==> src/rtl/calc_pkg.sv <==
// Shared types for the sequential calculator: operation codes and control FSM states.
package calc_pkg;

  typedef enum logic [1:0] {
    OP_ADD  = 2'b00,
    OP_SUB  = 2'b01,
    OP_MUL  = 2'b10,
    OP_RSVD = 2'b11
  } op_e;

  typedef enum logic [1:0] {
    S_IDLE    = 2'b00,
    S_MUL_RUN = 2'b01,
    S_DONE    = 2'b10
  } state_e;

endpackage

==> src/rtl/calc_mul_seq.sv <==
// Iterative shift-add multiplier: one partial product per cycle, WIDTH cycles per product.
// 'last' flags the final iteration; 'product' then already includes that iteration's partial.
module calc_mul_seq #(
  parameter int WIDTH = 4
) (
  input  logic               clk,
  input  logic               rst_n,
  input  logic               clear,
  input  logic               start,
  input  logic [WIDTH-1:0]   a,
  input  logic [WIDTH-1:0]   b,
  output logic               last,
  output logic [2*WIDTH-1:0] product
);

  localparam int CNT_W = $clog2(WIDTH + 1);
  localparam int PW    = 2 * WIDTH;

  logic [PW-1:0]    mcand_q;
  logic [WIDTH-1:0] mplier_q;
  logic [PW-1:0]    acc_q;
  logic [CNT_W-1:0] cnt_q;
  logic             run_q;

  assign product = acc_q + (mplier_q[0] ? mcand_q : '0);
  assign last    = run_q && (cnt_q == CNT_W'(WIDTH - 1));

  // NOTE: state registers use non-blocking assignments so every register samples pre-edge values.
  always_ff @(posedge clk or negedge rst_n) begin
    if (!rst_n) begin
      mcand_q  <= '0;
      mplier_q <= '0;
      acc_q    <= '0;
      cnt_q    <= '0;
      run_q    <= 1'b0;
    end else if (clear) begin
      mcand_q  <= '0;
      mplier_q <= '0;
      acc_q    <= '0;
      cnt_q    <= '0;
      run_q    <= 1'b0;
    end else if (start) begin
      mcand_q  <= {{WIDTH{1'b0}}, a};
      mplier_q <= b;
      acc_q    <= '0;
      cnt_q    <= '0;
      run_q    <= 1'b1;
    end else if (run_q) begin
      acc_q    <= product;
      mcand_q  <= mcand_q << 1;
      mplier_q <= mplier_q >> 1;
      cnt_q    <= cnt_q + 1'b1;
      if (last) run_q <= 1'b0;
    end
  end

endmodule

==> src/rtl/calc_seq_alu.sv <==
// Two-operand calculator: operand registers, control FSM, ADD/SUB datapath and a sequential MUL.
// Define CALC_ACC_EN to enable chain mode (load_a_i in DONE copies the low result into A, adds ovf_o).
module calc_seq_alu
  import calc_pkg::*;
#(
  parameter int WIDTH = 4
) (
  input  logic               clk,
  input  logic               rst_n,
  input  logic               clear_i,
  input  logic               load_a_i,
  input  logic               load_b_i,
  input  logic [WIDTH-1:0]   operand_i,
  input  logic [1:0]         op_i,
  input  logic               start_i,
  output logic               busy_o,
  output logic               done_o,
  output logic               err_o,
  output logic               neg_o,
  output logic [WIDTH-1:0]   reg_a_o,
  output logic [WIDTH-1:0]   reg_b_o,
  output logic [2*WIDTH-1:0] result_o
`ifdef CALC_ACC_EN
  ,
  output logic               ovf_o
`endif
);

  localparam int PW = 2 * WIDTH;

  state_e           state_q, state_d;
  op_e              op;
  logic [WIDTH-1:0] a_q, b_q;
  logic [PW-1:0]    result_q;
  logic             err_q, neg_q;
  logic             start_go, mul_start, load_ok;
  logic             mul_last;
  logic [PW-1:0]    mul_product;
  logic [PW-1:0]    sum_w, diff_w;
  logic             a_lt_b;

  assign op        = op_e'(op_i);
  assign start_go  = !clear_i && start_i && (state_q == S_IDLE);
  assign mul_start = start_go && (op == OP_MUL);
  // A start in IDLE outranks any load presented in the same cycle.
  assign load_ok   = !clear_i && !start_i && (state_q == S_IDLE);

  assign a_lt_b = a_q < b_q;
  assign sum_w  = {{WIDTH{1'b0}}, a_q} + {{WIDTH{1'b0}}, b_q};
  assign diff_w = a_lt_b ? ({{WIDTH{1'b0}}, b_q} - {{WIDTH{1'b0}}, a_q})
                         : ({{WIDTH{1'b0}}, a_q} - {{WIDTH{1'b0}}, b_q});

  calc_mul_seq #(.WIDTH(WIDTH)) u_mul (
    .clk     (clk),
    .rst_n   (rst_n),
    .clear   (clear_i),
    .start   (mul_start),
    .a       (a_q),
    .b       (b_q),
    .last    (mul_last),
    .product (mul_product)
  );

  always_ff @(posedge clk or negedge rst_n) begin
    if (!rst_n) state_q <= S_IDLE;
    else        state_q <= state_d;
  end

  // NOTE: next state is defaulted first so no path through the case leaves it unassigned (no latch).
  always_comb begin
    state_d = state_q;
    case (state_q)
      S_IDLE:    if (start_i) state_d = (op == OP_MUL) ? S_MUL_RUN : S_DONE;
      S_MUL_RUN: if (mul_last) state_d = S_DONE;
      S_DONE:    state_d = S_IDLE;
      default:   state_d = S_IDLE;
    endcase
    if (clear_i) state_d = S_IDLE;
  end

  assign busy_o = (state_q == S_MUL_RUN);
  assign done_o = (state_q == S_DONE);

  always_ff @(posedge clk or negedge rst_n) begin
    if (!rst_n) begin
      a_q      <= '0;
      b_q      <= '0;
      result_q <= '0;
      err_q    <= 1'b0;
      neg_q    <= 1'b0;
`ifdef CALC_ACC_EN
      ovf_o    <= 1'b0;
`endif
    end else if (clear_i) begin
      a_q      <= '0;
      b_q      <= '0;
      result_q <= '0;
      err_q    <= 1'b0;
      neg_q    <= 1'b0;
`ifdef CALC_ACC_EN
      ovf_o    <= 1'b0;
`endif
    end else begin
      if (load_ok) begin
        if (load_a_i) a_q <= operand_i;
        if (load_b_i) b_q <= operand_i;
      end
`ifdef CALC_ACC_EN
      if ((state_q == S_DONE) && load_a_i) begin
        a_q   <= result_q[WIDTH-1:0];
        ovf_o <= |result_q[PW-1:WIDTH];
      end
`endif
      if (start_go) begin
        err_q <= (op == OP_RSVD);
        neg_q <= 1'b0;
`ifdef CALC_ACC_EN
        ovf_o <= 1'b0;
`endif
        case (op)
          OP_ADD:  result_q <= sum_w;
          OP_SUB: begin
            result_q <= diff_w;
            neg_q    <= a_lt_b;
          end
          OP_RSVD: result_q <= '0;
          default: ;
        endcase
      end
      if ((state_q == S_MUL_RUN) && mul_last) result_q <= mul_product;
    end
  end

  assign reg_a_o  = a_q;
  assign reg_b_o  = b_q;
  assign result_o = result_q;
  assign err_o    = err_q;
  assign neg_o    = neg_q;

endmodule

==> config.mk <==
export PLATFORM = asap7
export DESIGN_NAME = calc_seq_alu
export DESIGN_NICKNAME = d
export VERILOG_FILES = /design/src/rtl/calc_pkg.sv /design/src/rtl/calc_mul_seq.sv /design/src/rtl/calc_seq_alu.sv
export SDC_FILE = /design/constraint.sdc
export NUM_CORES = 1
export LEC_CHECK = 0
export BUFFER_PORTS_ARGS = -buffer_cell BUFx2_ASAP7_75t_R
export CAP_MARGIN = 5
export CELL_PAD_IN_SITES_DETAIL_PLACEMENT = 2
export CELL_PAD_IN_SITES_GLOBAL_PLACEMENT = 2
export CORE_ASPECT_RATIO = 2
export CORE_MARGIN = 1
export CORE_UTILIZATION = 43
export CORNER = BC
export DETAILED_ROUTE_END_ITERATION = 8
export GPL_TIMING_DRIVEN = 1
export PLACE_DENSITY_LB_ADDON = 0.2
export REMOVE_ABC_BUFFERS = 1
export SYNTH_ARGS = -nofsm -noshare
export SYNTH_HDL_FRONTEND = slang
export SYNTH_SLANG_ARGS = --single-unit
==> constraint.sdc <==
# times in ps, capacitances in fF
create_clock -name clk -period 798 [get_ports clk]
set_clock_uncertainty 15 [all_clocks]
set_input_delay 119.7 -clock clk [delete_from_list [all_inputs] [get_ports clk]]
set_output_delay 119.7 -clock clk [all_outputs]
set_load 3 [all_outputs]
==> results of run 1 <==
[state kept, by name (all words and copies together), names as in the netlist, 2 cells and up]
signal          cells
u_mul.mplier_q      4
reg_a_o             4
reg_b_o             4
result_o            8
u_mul.acc_q         8
state_q             2
u_mul.cnt_q         3
u_mul.mcand_q       8
[synthesized netlist by cell type (all sizes together)]
cell type,number
DFFASRHQN,44
INV,43
NAND2,33
OA211,23
OA21,19
NOR2,18
AND3,17
BUF,17
XNOR2,16
AO21,11
AND2,10
OAI22,10
OR2,10
MAJ,9
OR3,8
FA,4
OR4,4
AO221,3
AOI21,3
OAI21,3
XOR2,3
AOI211,2
AOI22,2
AO31,1
AO32,1
NOR3,1
OA31,1
TIEHI,1
[per-layer routing]
metal | wire length [µm] | part of all wire [%] | track usage, %
M6 | 0 | 0 | 0
M7 | 0 | 0 | 0
M3 | 634 | 63 | 22.34
M2 | 299 | 30 | 14.86
M5 | 33 | 3.3 | 2.823
M4 | 34 | 3.4 | 1.480
[cells by family (layout without fill, tap and decap cells)]
| logic type | count (synthesis) | after routing |
|---|---|---|
| AOI/OAI and AO/OA | 79 | 79 |
| xor gates and xnor gates | 19 | 19 |
| adders and majority gates | 13 | 13 |
| buffers and inverters | 60 | 82 |
| DFF | 44 | 44 |
| other | 1 | 44 |
| and+or+nand+nor | 101 | 101 |
[worst paths after layout]
path                              from        endpoint  cells past startpoint
min                        result_o[1]     result_o[1]                      1
max                        u_mul.run_q     result_o[7]                      7
min reg2reg                result_o[1]     result_o[1]                      1
max reg2reg                u_mul.run_q     result_o[7]                      7
max in group asynchronous        rst_n  u_mul.acc_q[1]                      1
min in group asynchronous        rst_n     result_o[7]                      1
[where the power goes]
part / switching (W) / internal (W) / leakage [nW]
clock: 0.0000278 / 0.0000270 / 0.734
sequential: 0.00000471 / 0.0000506 / 4.44
combinational: 0.0000200 / 0.0000143 / 20.2
total: 0.0000526 / 0.0000919 / 25.4
[through the flow]
step	util, %	area [µm²]	instances	setup slack (ps)
2_1_floorplan	-	44.02	343	508.6
3_3_place_gp	49.65	49.31	478	472.9
3_5_place_dp	49.65	49.31	478	469.8
4_1_cts	50.59	50.24	486	480.6
5_1_grt	50.59	50.24	486	466.6
6_report	50.59	50.24	486	475.5
[worst reg2reg max path, stage by stage (launching register included)]
cell,delay (ps)
DFFASRHQNx1,99
INVx3,56
AND3x1,42
AND3x1,21
OA21x2,19
NAND2x1,20
OR2x2,28
OAI22x1,9
[layout make-up]
cell class                 instances  area [µm²]  area share (%)
clock buffer                       7      0.8602           1.712
clock inverter                     1     0.07290          0.1451
inverter                          43       1.983           3.947
multi-input combinational        212       23.43           46.63
sequential                        44       16.68           33.20
tap                              104       3.033           6.036
tie                               44       1.925           3.831
timing repair buffer              31       2.260           4.498
==> flow_summary.toml, run 1 <==
[run_status]
status = "finished clean"

[clocking]
cts_setup_buffers = 0
worstSkewPairLatency_ps = 43
clock_tree.htree_level_count = 2
holdBufCountCts = 0
clk_path_buf_depth = 2
root_buffer = "BUFx4"
cts_made_buffers = 5
numClockSinks = 44
cts_resized = 0
cts.clk_slew.worst_paths_ps = 19
cts_tree = "done"

[timing]
setup-violations-final = 0
slew-limit-headroom_pct = 52.29
rsz0062_at_grt = "no"
setup_tns_ps = 0
period_minus_slack_ps = 322.5
fmax_mhz = 3101
post-route-period-util_pct = 40.41
timing.hold.ws_ps = 23.80
finalMaxSlewViolations = 0
tightestPinTransition_ps = 152.7
hold_viol_final = 0

[cells_and_area]
layout_common_cells = "DFFASRHQNx1, TIEHIx1, INVx1"
antenna_cells = 0
synthToLayoutAreaGrowth_pct = 15.48
drive_above_1_share_pct = 35.08
final_nets = 397
nFillCells = 688

[die]
die_h_um = 16.22
initial_core_util_pct = 43.81
core-area_um2 = 99.32
std_cell_rows = 52
dieArea_um2 = 147.8
die_w_um = 9.112
pin_count = 32

[pwr]
p_leak_nw = 25.36
peakVddDrop_v = 0.001040
power_density_mw_per_mm2 = 2876
power.total_w = 0.0001445

[placement]
dp_hpwl_um = 804.2
port_buffers = 31
place.gp.congestion = 0.5248

[synthesis]
synth_cell_type_count = 33
yosys.area.top_type_share_pct = 38.34
synth_area_per_cell_um2 = 0.1372
synth_compound_area_share_pct = 21.58
ys_warn_count = 1
synth-xor-area-share_pct = 7.071
synth_seq_area_share_pct = 38.34
synth_area_leaders = "DFFASRHQNx1, NAND2x1, OA211x2"
synth_comb_area_leader = "compound AO/OA/AOI/OAI gates"
syn_area_um2 = 43.51
syn_inst = 317
ys_ff_latch = 44
synth-simple-area-share_pct = 20.61
synthAdderAreaFrac_pct = 4.591
synth_top_area_cell = "DFFASRHQNx1"

[route]
wl_per_cell_um = 2.060
ant_nets = 0
vias_per_cell = 6.247
dr.pass1.iters = 3
drt_iter0_markers = 29
vias = 3036
wl_um = 1001
drc = 0

[critical_path]
slowest_stage = "DFFASRHQNx1"
cp_num_buf_inv = 1
worstPathArrival_ps = 337
crit_top_cell = "AND3x1"
rrSetupSlack_ps = 476
startpoint_type = "flip-flop"
worstPathRequired_ps = 812
end_kind = "flip-flop"
path_cells = "INVx3 -> AND3x1 -> AND3x1 -> OA21x2 -> NAND2x1 -> OR2x2 -> OAI22x1"
worst_path_dominant_cell_family = "simple AND/OR/NAND/NOR gates"
cp_slowest_stage_delay_ps = 99
crit_type = "reg2reg"
path_max_fanout = 21

[flow_run]
drv_cap = 0

[worst_hold_path]
min_path_type = "reg2reg"

[grt]
grt_pass1_wl_um = 1591
grt_use_total_pct = 8.790
grt_max_degree = 45
grt_pass1_vias = 3115
grt_remaining_overflow = 0
No activity file was read; power rests on OpenSTA's default activity.
==> run 2: changes to the inputs <==
ABC_AREA = 1   (was default)
CORE_UTILIZATION = 40   (was 43)
clock period = 320 ps   (was 798 ps; I/O delays follow)
==> flow_summary.toml, run 2 <==
[run_status]
status = "finished clean"

[route]
drc = 0
vias_per_cell = 5.813
ant_nets = 0
wl_m3_um = 647
wl_m2_um = 279
wl_per_cell_um = 1.932
dr_wl_m4_um = 35
vias = 3011
dr.pass1.iters = 4
wl_um = 1001
drt_iter0_markers = 47

[synthesis]
yosys.area.top_type_share_pct = 36.63
synth-xor-area-share_pct = 7.109
synth_cell_type_count = 35
ys_ff_latch = 44
synth-main-ff-cell = "DFFASRHQNx1"
synth_top_area_cell = "DFFASRHQNx1"
ys_warn_count = 1
synth_area_leaders = "DFFASRHQNx1, NOR2x1, OAI21x1"
synth_area_per_cell_um2 = 0.1367
async_flop_share_pct = 100.0
synth-simple-area-share_pct = 22.13
synth_seq_area_share_pct = 36.63
synth_commonest_cells = "INVx1, DFFASRHQNx1, NOR2x1"
synth_compound_area_share_pct = 23.70
synth.most_common_cell = "INVx1"
synthAdderAreaFrac_pct = 1.793
synth_comb_area_leader = "compound AO/OA/AOI/OAI gates"
syn_inst = 333
syn_area_um2 = 45.53

[timing]
rsz0062_at_grt = "no"
slew-limit-headroom_pct = 48.70
fmax_mhz = 3663
setup-violations-final = 0
post-route-period-util_pct = 85.32
period_minus_slack_ps = 273.0
finalMaxSlewViolations = 0
tightestPinTransition_ps = 164.2
setup_tns_ps = 0
hold_viol_final = 0

[clocking]
clk_path_buf_depth = 2
cts_resized = 0
worstSkewPairLatency_ps = 43
root_buffer = "BUFx4"
clock_tree.htree_level_count = 2
cts_made_buffers = 5
numClockSinks = 44
cts.clk_slew.worst_paths_ps = 20
cts_setup_buffers = 0
cts_tree = "done"

[pwr]
switching_power_w = 0.0001705
sw_frac_of_total_pct = 40.04
p_leak_nw = 25.09
peakVddDrop_v = 0.002715
power_density_mw_per_mm2 = 8066
power.total_w = 0.0004258
internal_power_w = 0.0002553
combPwrFrac_pct = 32.2
seqPwrFrac_pct = 36.0
pwr-share-clk_pct = 31.7

[critical_path]
worstPathRequired_ps = 335
crit_type = "reg2reg"
worstPathArrival_ps = 288
end_kind = "flip-flop"
startpoint_type = "flip-flop"
path_max_fanout = 6

[cells_and_area]
final_common_cell = "INVx1"
final_nets = 423
layout_common_cells = "INVx1, DFFASRHQNx1, TIEHIx1"
nFillCells = 780
antenna_cells = 0
drive_above_1_share_pct = 22.06
final_cell_area_um2 = 52.79
synthToLayoutAreaGrowth_pct = 15.95

[worst_hold_path]
min_path_type = "in2reg"

[flow_run]
drv_cap = 0

[die]
dieArea_um2 = 163.1
die_h_um = 17.09
initial_core_util_pct = 40.85
pin_count = 32
std_cell_rows = 55
die_w_um = 9.544
core-area_um2 = 111.5

[placement]
port_buffers = 31
place.gp.congestion = 0.5650
place_area_um2 = 51.83
dp_hpwl_um = 831.1

[grt]
grt_use_total_pct = 7.997
grt_max_degree = 45
grt_pass1_vias = 3193
grt_pass1_wl_um = 1570
grt_remaining_overflow = 0
[run 2: cells by family after synthesis]
group | count (synthesis)
AO/OA/AOI/OAI | 95
adder cells (fa/ha/maj) | 4
XOR/XNOR | 20
AND/OR/NAND/NOR | 103
flip-flops | 44
buffers and inverters | 66
other | 1
[run 2: repair_timing]
action                                  in CTS  in global routing
endpoints found under the setup margin       0                  0
hold buffers                                 1                  0
endpoints found under the hold margin        1                  0
[run 2: cell type report]
class	count	area, µm²	area share (%)
clock buffers	7	0.8165	1.547
repair buffers	33	2.420	4.584
tie cells	44	1.925	3.645
flip-flops and latches	44	16.68	31.59
multi-input cells	222	24.92	47.20
well taps	110	3.208	6.076
clock inverters	1	0.07290	0.1381
inverters	57	2.756	5.220
[run 2: final timing paths]
| path | depth (start not counted) | end | slack (ps) | from |
|---|---|---|---|---|
| worst max-delay path | 11 | result_o[3] | 47 | reg_b_o[1] |
| worst min-delay path | 2 | err_o | 10 | op_i[0] |
| worst max register to register | 11 | result_o[3] | 47 | reg_b_o[1] |
| worst min register to register | 1 | u_mul.mcand_q[7] | 24 | u_mul.mcand_q[7] |
| max in group asynchronous | 1 | u_mul.mcand_q[6] | 240 | rst_n |
| min in group asynchronous | 1 | result_o[6] | 10 | rst_n |
[run 2: metrics by stage]
stage	util [%]	instances	hold slack (ps)	setup WS [ps]
5_1_grt	47.36	518	9.647	32.49
3_3_place_gp	46.50	509	22.65	51.76
6_report	47.36	518	9.733	46.99
2_1_floorplan	-	367	16.10	60.67
4_1_cts	47.36	518	9.717	44.58
3_5_place_dp	46.50	509	23.95	49.33
[run 2: layer usage]
metal	global-route usage, %	share of wire [%]
M5	3.094	3.8
M2	11.83	28
M4	1.511	3.5
M7	0	0
M3	21.33	65
M6	0	0
[run 2: power groups by stage]
stage          sequential, W  clock (W)  combinational [W]
3_5_place_dp        0.000157          0           0.000138
6_report            0.000153   0.000135           0.000137
2_1_floorplan       0.000156          0           0.000109
4_1_cts             0.000154   0.000136           0.000139
3_3_place_gp        0.000157          0           0.000137
5_1_grt             0.000154   0.000143           0.000145
[run 2: critical path, cell delays in order (launching register included)]
cell         delay [ps]
DFFASRHQNx1          63
INVx1                42
FAx1                 32
INVx1                15
AOI21x1              11
INVx1                11
AOI21x1              14
NOR2x1               15
NOR2x1               10
AOI21x1              11
AOI21x1               9
OAI21x1               9
==> run 3: changes to the inputs <==
GPL_TIMING_DRIVEN = 0   (was 1)
==> flow_summary.toml, run 3 (synthesized netlist as in run 2, its figures left out) <==
[route]
top_layer_used = "M5"
dr_wl_m4_um = 39
drc = 0
ant_nets = 0
drt_iter0_markers = 35
vias_per_cell = 5.882
vias = 3029
wl_per_cell_um = 1.955
wl_m3_um = 648
wl_m2_um = 280
dr.pass1.iters = 4
wl_um = 1007

[critical_path]
path_max_fanout = 6
end_kind = "flip-flop"
slowest_stage = "DFFASRHQNx1"
crit_top_cell = "AOI21x1"
cp_num_buf_inv = 3
worst_path_dominant_cell_family = "buffers and inverters"
startpoint_type = "flip-flop"
crit_type = "reg2reg"
worstPathArrival_ps = 291
path_cells = "INVx1 -> FAx1 -> INVx1 -> AOI21x1 -> INVx1 -> AOI21x1 -> NOR2x1 -> NOR2x1 -> AOI21x1 -> AOI21x1 -> OAI21x1"
cp_slowest_stage_delay_ps = 63
worstPathRequired_ps = 335

[run_status]
status = "finished clean"

[grt]
grt_use_total_pct = 8.037
grt_max_degree = 45
grt_remaining_overflow = 0
grt_pass1_vias = 3189
grt_pass1_wl_um = 1572

[timing]
hold_viol_final = 0
finalMaxSlewViolations = 0
post-route-period-util_pct = 86.34
setup_tns_ps = 0
rsz0062_at_grt = "no"
fmax_mhz = 3619
period_minus_slack_ps = 276.3
slew-limit-headroom_pct = 47.83
setup-violations-final = 0
tightestPinTransition_ps = 166.9

[cells_and_area]
nFillCells = 797
final_cell_area_um2 = 52.40
finish.utilization_pct = 47.01
synthToLayoutAreaGrowth_pct = 15.08
layout_common_cells = "INVx1, DFFASRHQNx1, TIEHIx1"
antenna_cells = 0
final_common_cell = "INVx1"
drive_above_1_share_pct = 21.48
final_nets = 421

[placement]
dp_hpwl_um = 826.9
place.gp.congestion = 0.5565
place_area_um2 = 51.74
port_buffers = 31

[flow_run]
drv_cap = 0

[clocking]
root_buffer = "BUFx4"
clock_tree.htree_level_count = 2
cts_tree = "done"
cts_resized = 0
worstSkewPairLatency_ps = 44
cts_made_buffers = 5
holdBufCountCts = 0
numClockSinks = 44
cts_setup_buffers = 0
clk_path_buf_depth = 2
cts.clk_slew.worst_paths_ps = 18

[die]
core-area_um2 = 111.5
dieArea_um2 = 163.1
die_w_um = 9.544
pin_count = 32
initial_core_util_pct = 40.85
die_h_um = 17.09
std_cell_rows = 55

[pwr]
power_density_mw_per_mm2 = 7724
power.total_w = 0.0004047
peakVddDrop_v = 0.002198
p_leak_nw = 24.67

[worst_hold_path]
min_path_type = "in2reg"
==> run 3: cell count changes in the layout (fill, tap and decap cells not counted) <==
cell | before | now
BUFx2 | 33 | 31
INVx3 | 2 | 3
BUFx12 | 1 | 0
BUFx3 | 1 | 0
==> run 3: layout make-up <==
cell class                 instances  area (µm²)  area share (%)
clock buffer                       5      0.5103          0.9738
clock inverter                     2      0.1458          0.2782
inverter                          57       2.756           5.259
multi-input combinational        222       24.92           47.55
sequential                        44       16.68           31.83
tap                              110       3.208           6.121
tie                               44       1.925           3.673
timing repair buffer              31       2.260           4.313
==> run 3: path summary, 6_finish.rpt <==
path	start	to	slack [ps]	cells after the start
setup / recovery	reg_b_o[1]	result_o[3]	44	11
hold / removal	clear_i	u_mul.run_q	4	2
setup reg to reg	reg_b_o[1]	result_o[3]	44	11
hold reg to reg	u_mul.mplier_q[3]	u_mul.mplier_q[3]	23	1
max in group asynchronous	rst_n	u_mul.mplier_q[1]	239	1
min in group asynchronous	rst_n	neg_o	12	1
==> run 3: report_power, final <==
group | leakage, nW | total, W | switching [W] | internal [W]
Clock | 0.478 | 0.000114 | 0.0000727 | 0.0000412
Combinational | 19.7 | 0.000137 | 0.0000858 | 0.0000512
Sequential | 4.50 | 0.000154 | 0.0000142 | 0.000140
==> run 3: through the flow <==
step / setup WS (ps) / cells / hold slack [ps]
final: 43.71 / 515 / 3.997
after global routing: 31.67 / 515 / 1.870
after CTS: 39.98 / 515 / 1.637
after detailed placement: 43.33 / 508 / 23.50
after global placement: 48.65 / 508 / 22.44
after floorplan: 60.67 / 367 / 16.10
==> run 3: metal layers <==
layer / vias up / global-route usage [%]
M1: 1168 / -
M2: 1753 / 12.10
M3: 83 / 21.33
M4: 25 / 1.537
M5: 0 / 3.017
M6: 0 / 0
M7: - / 0
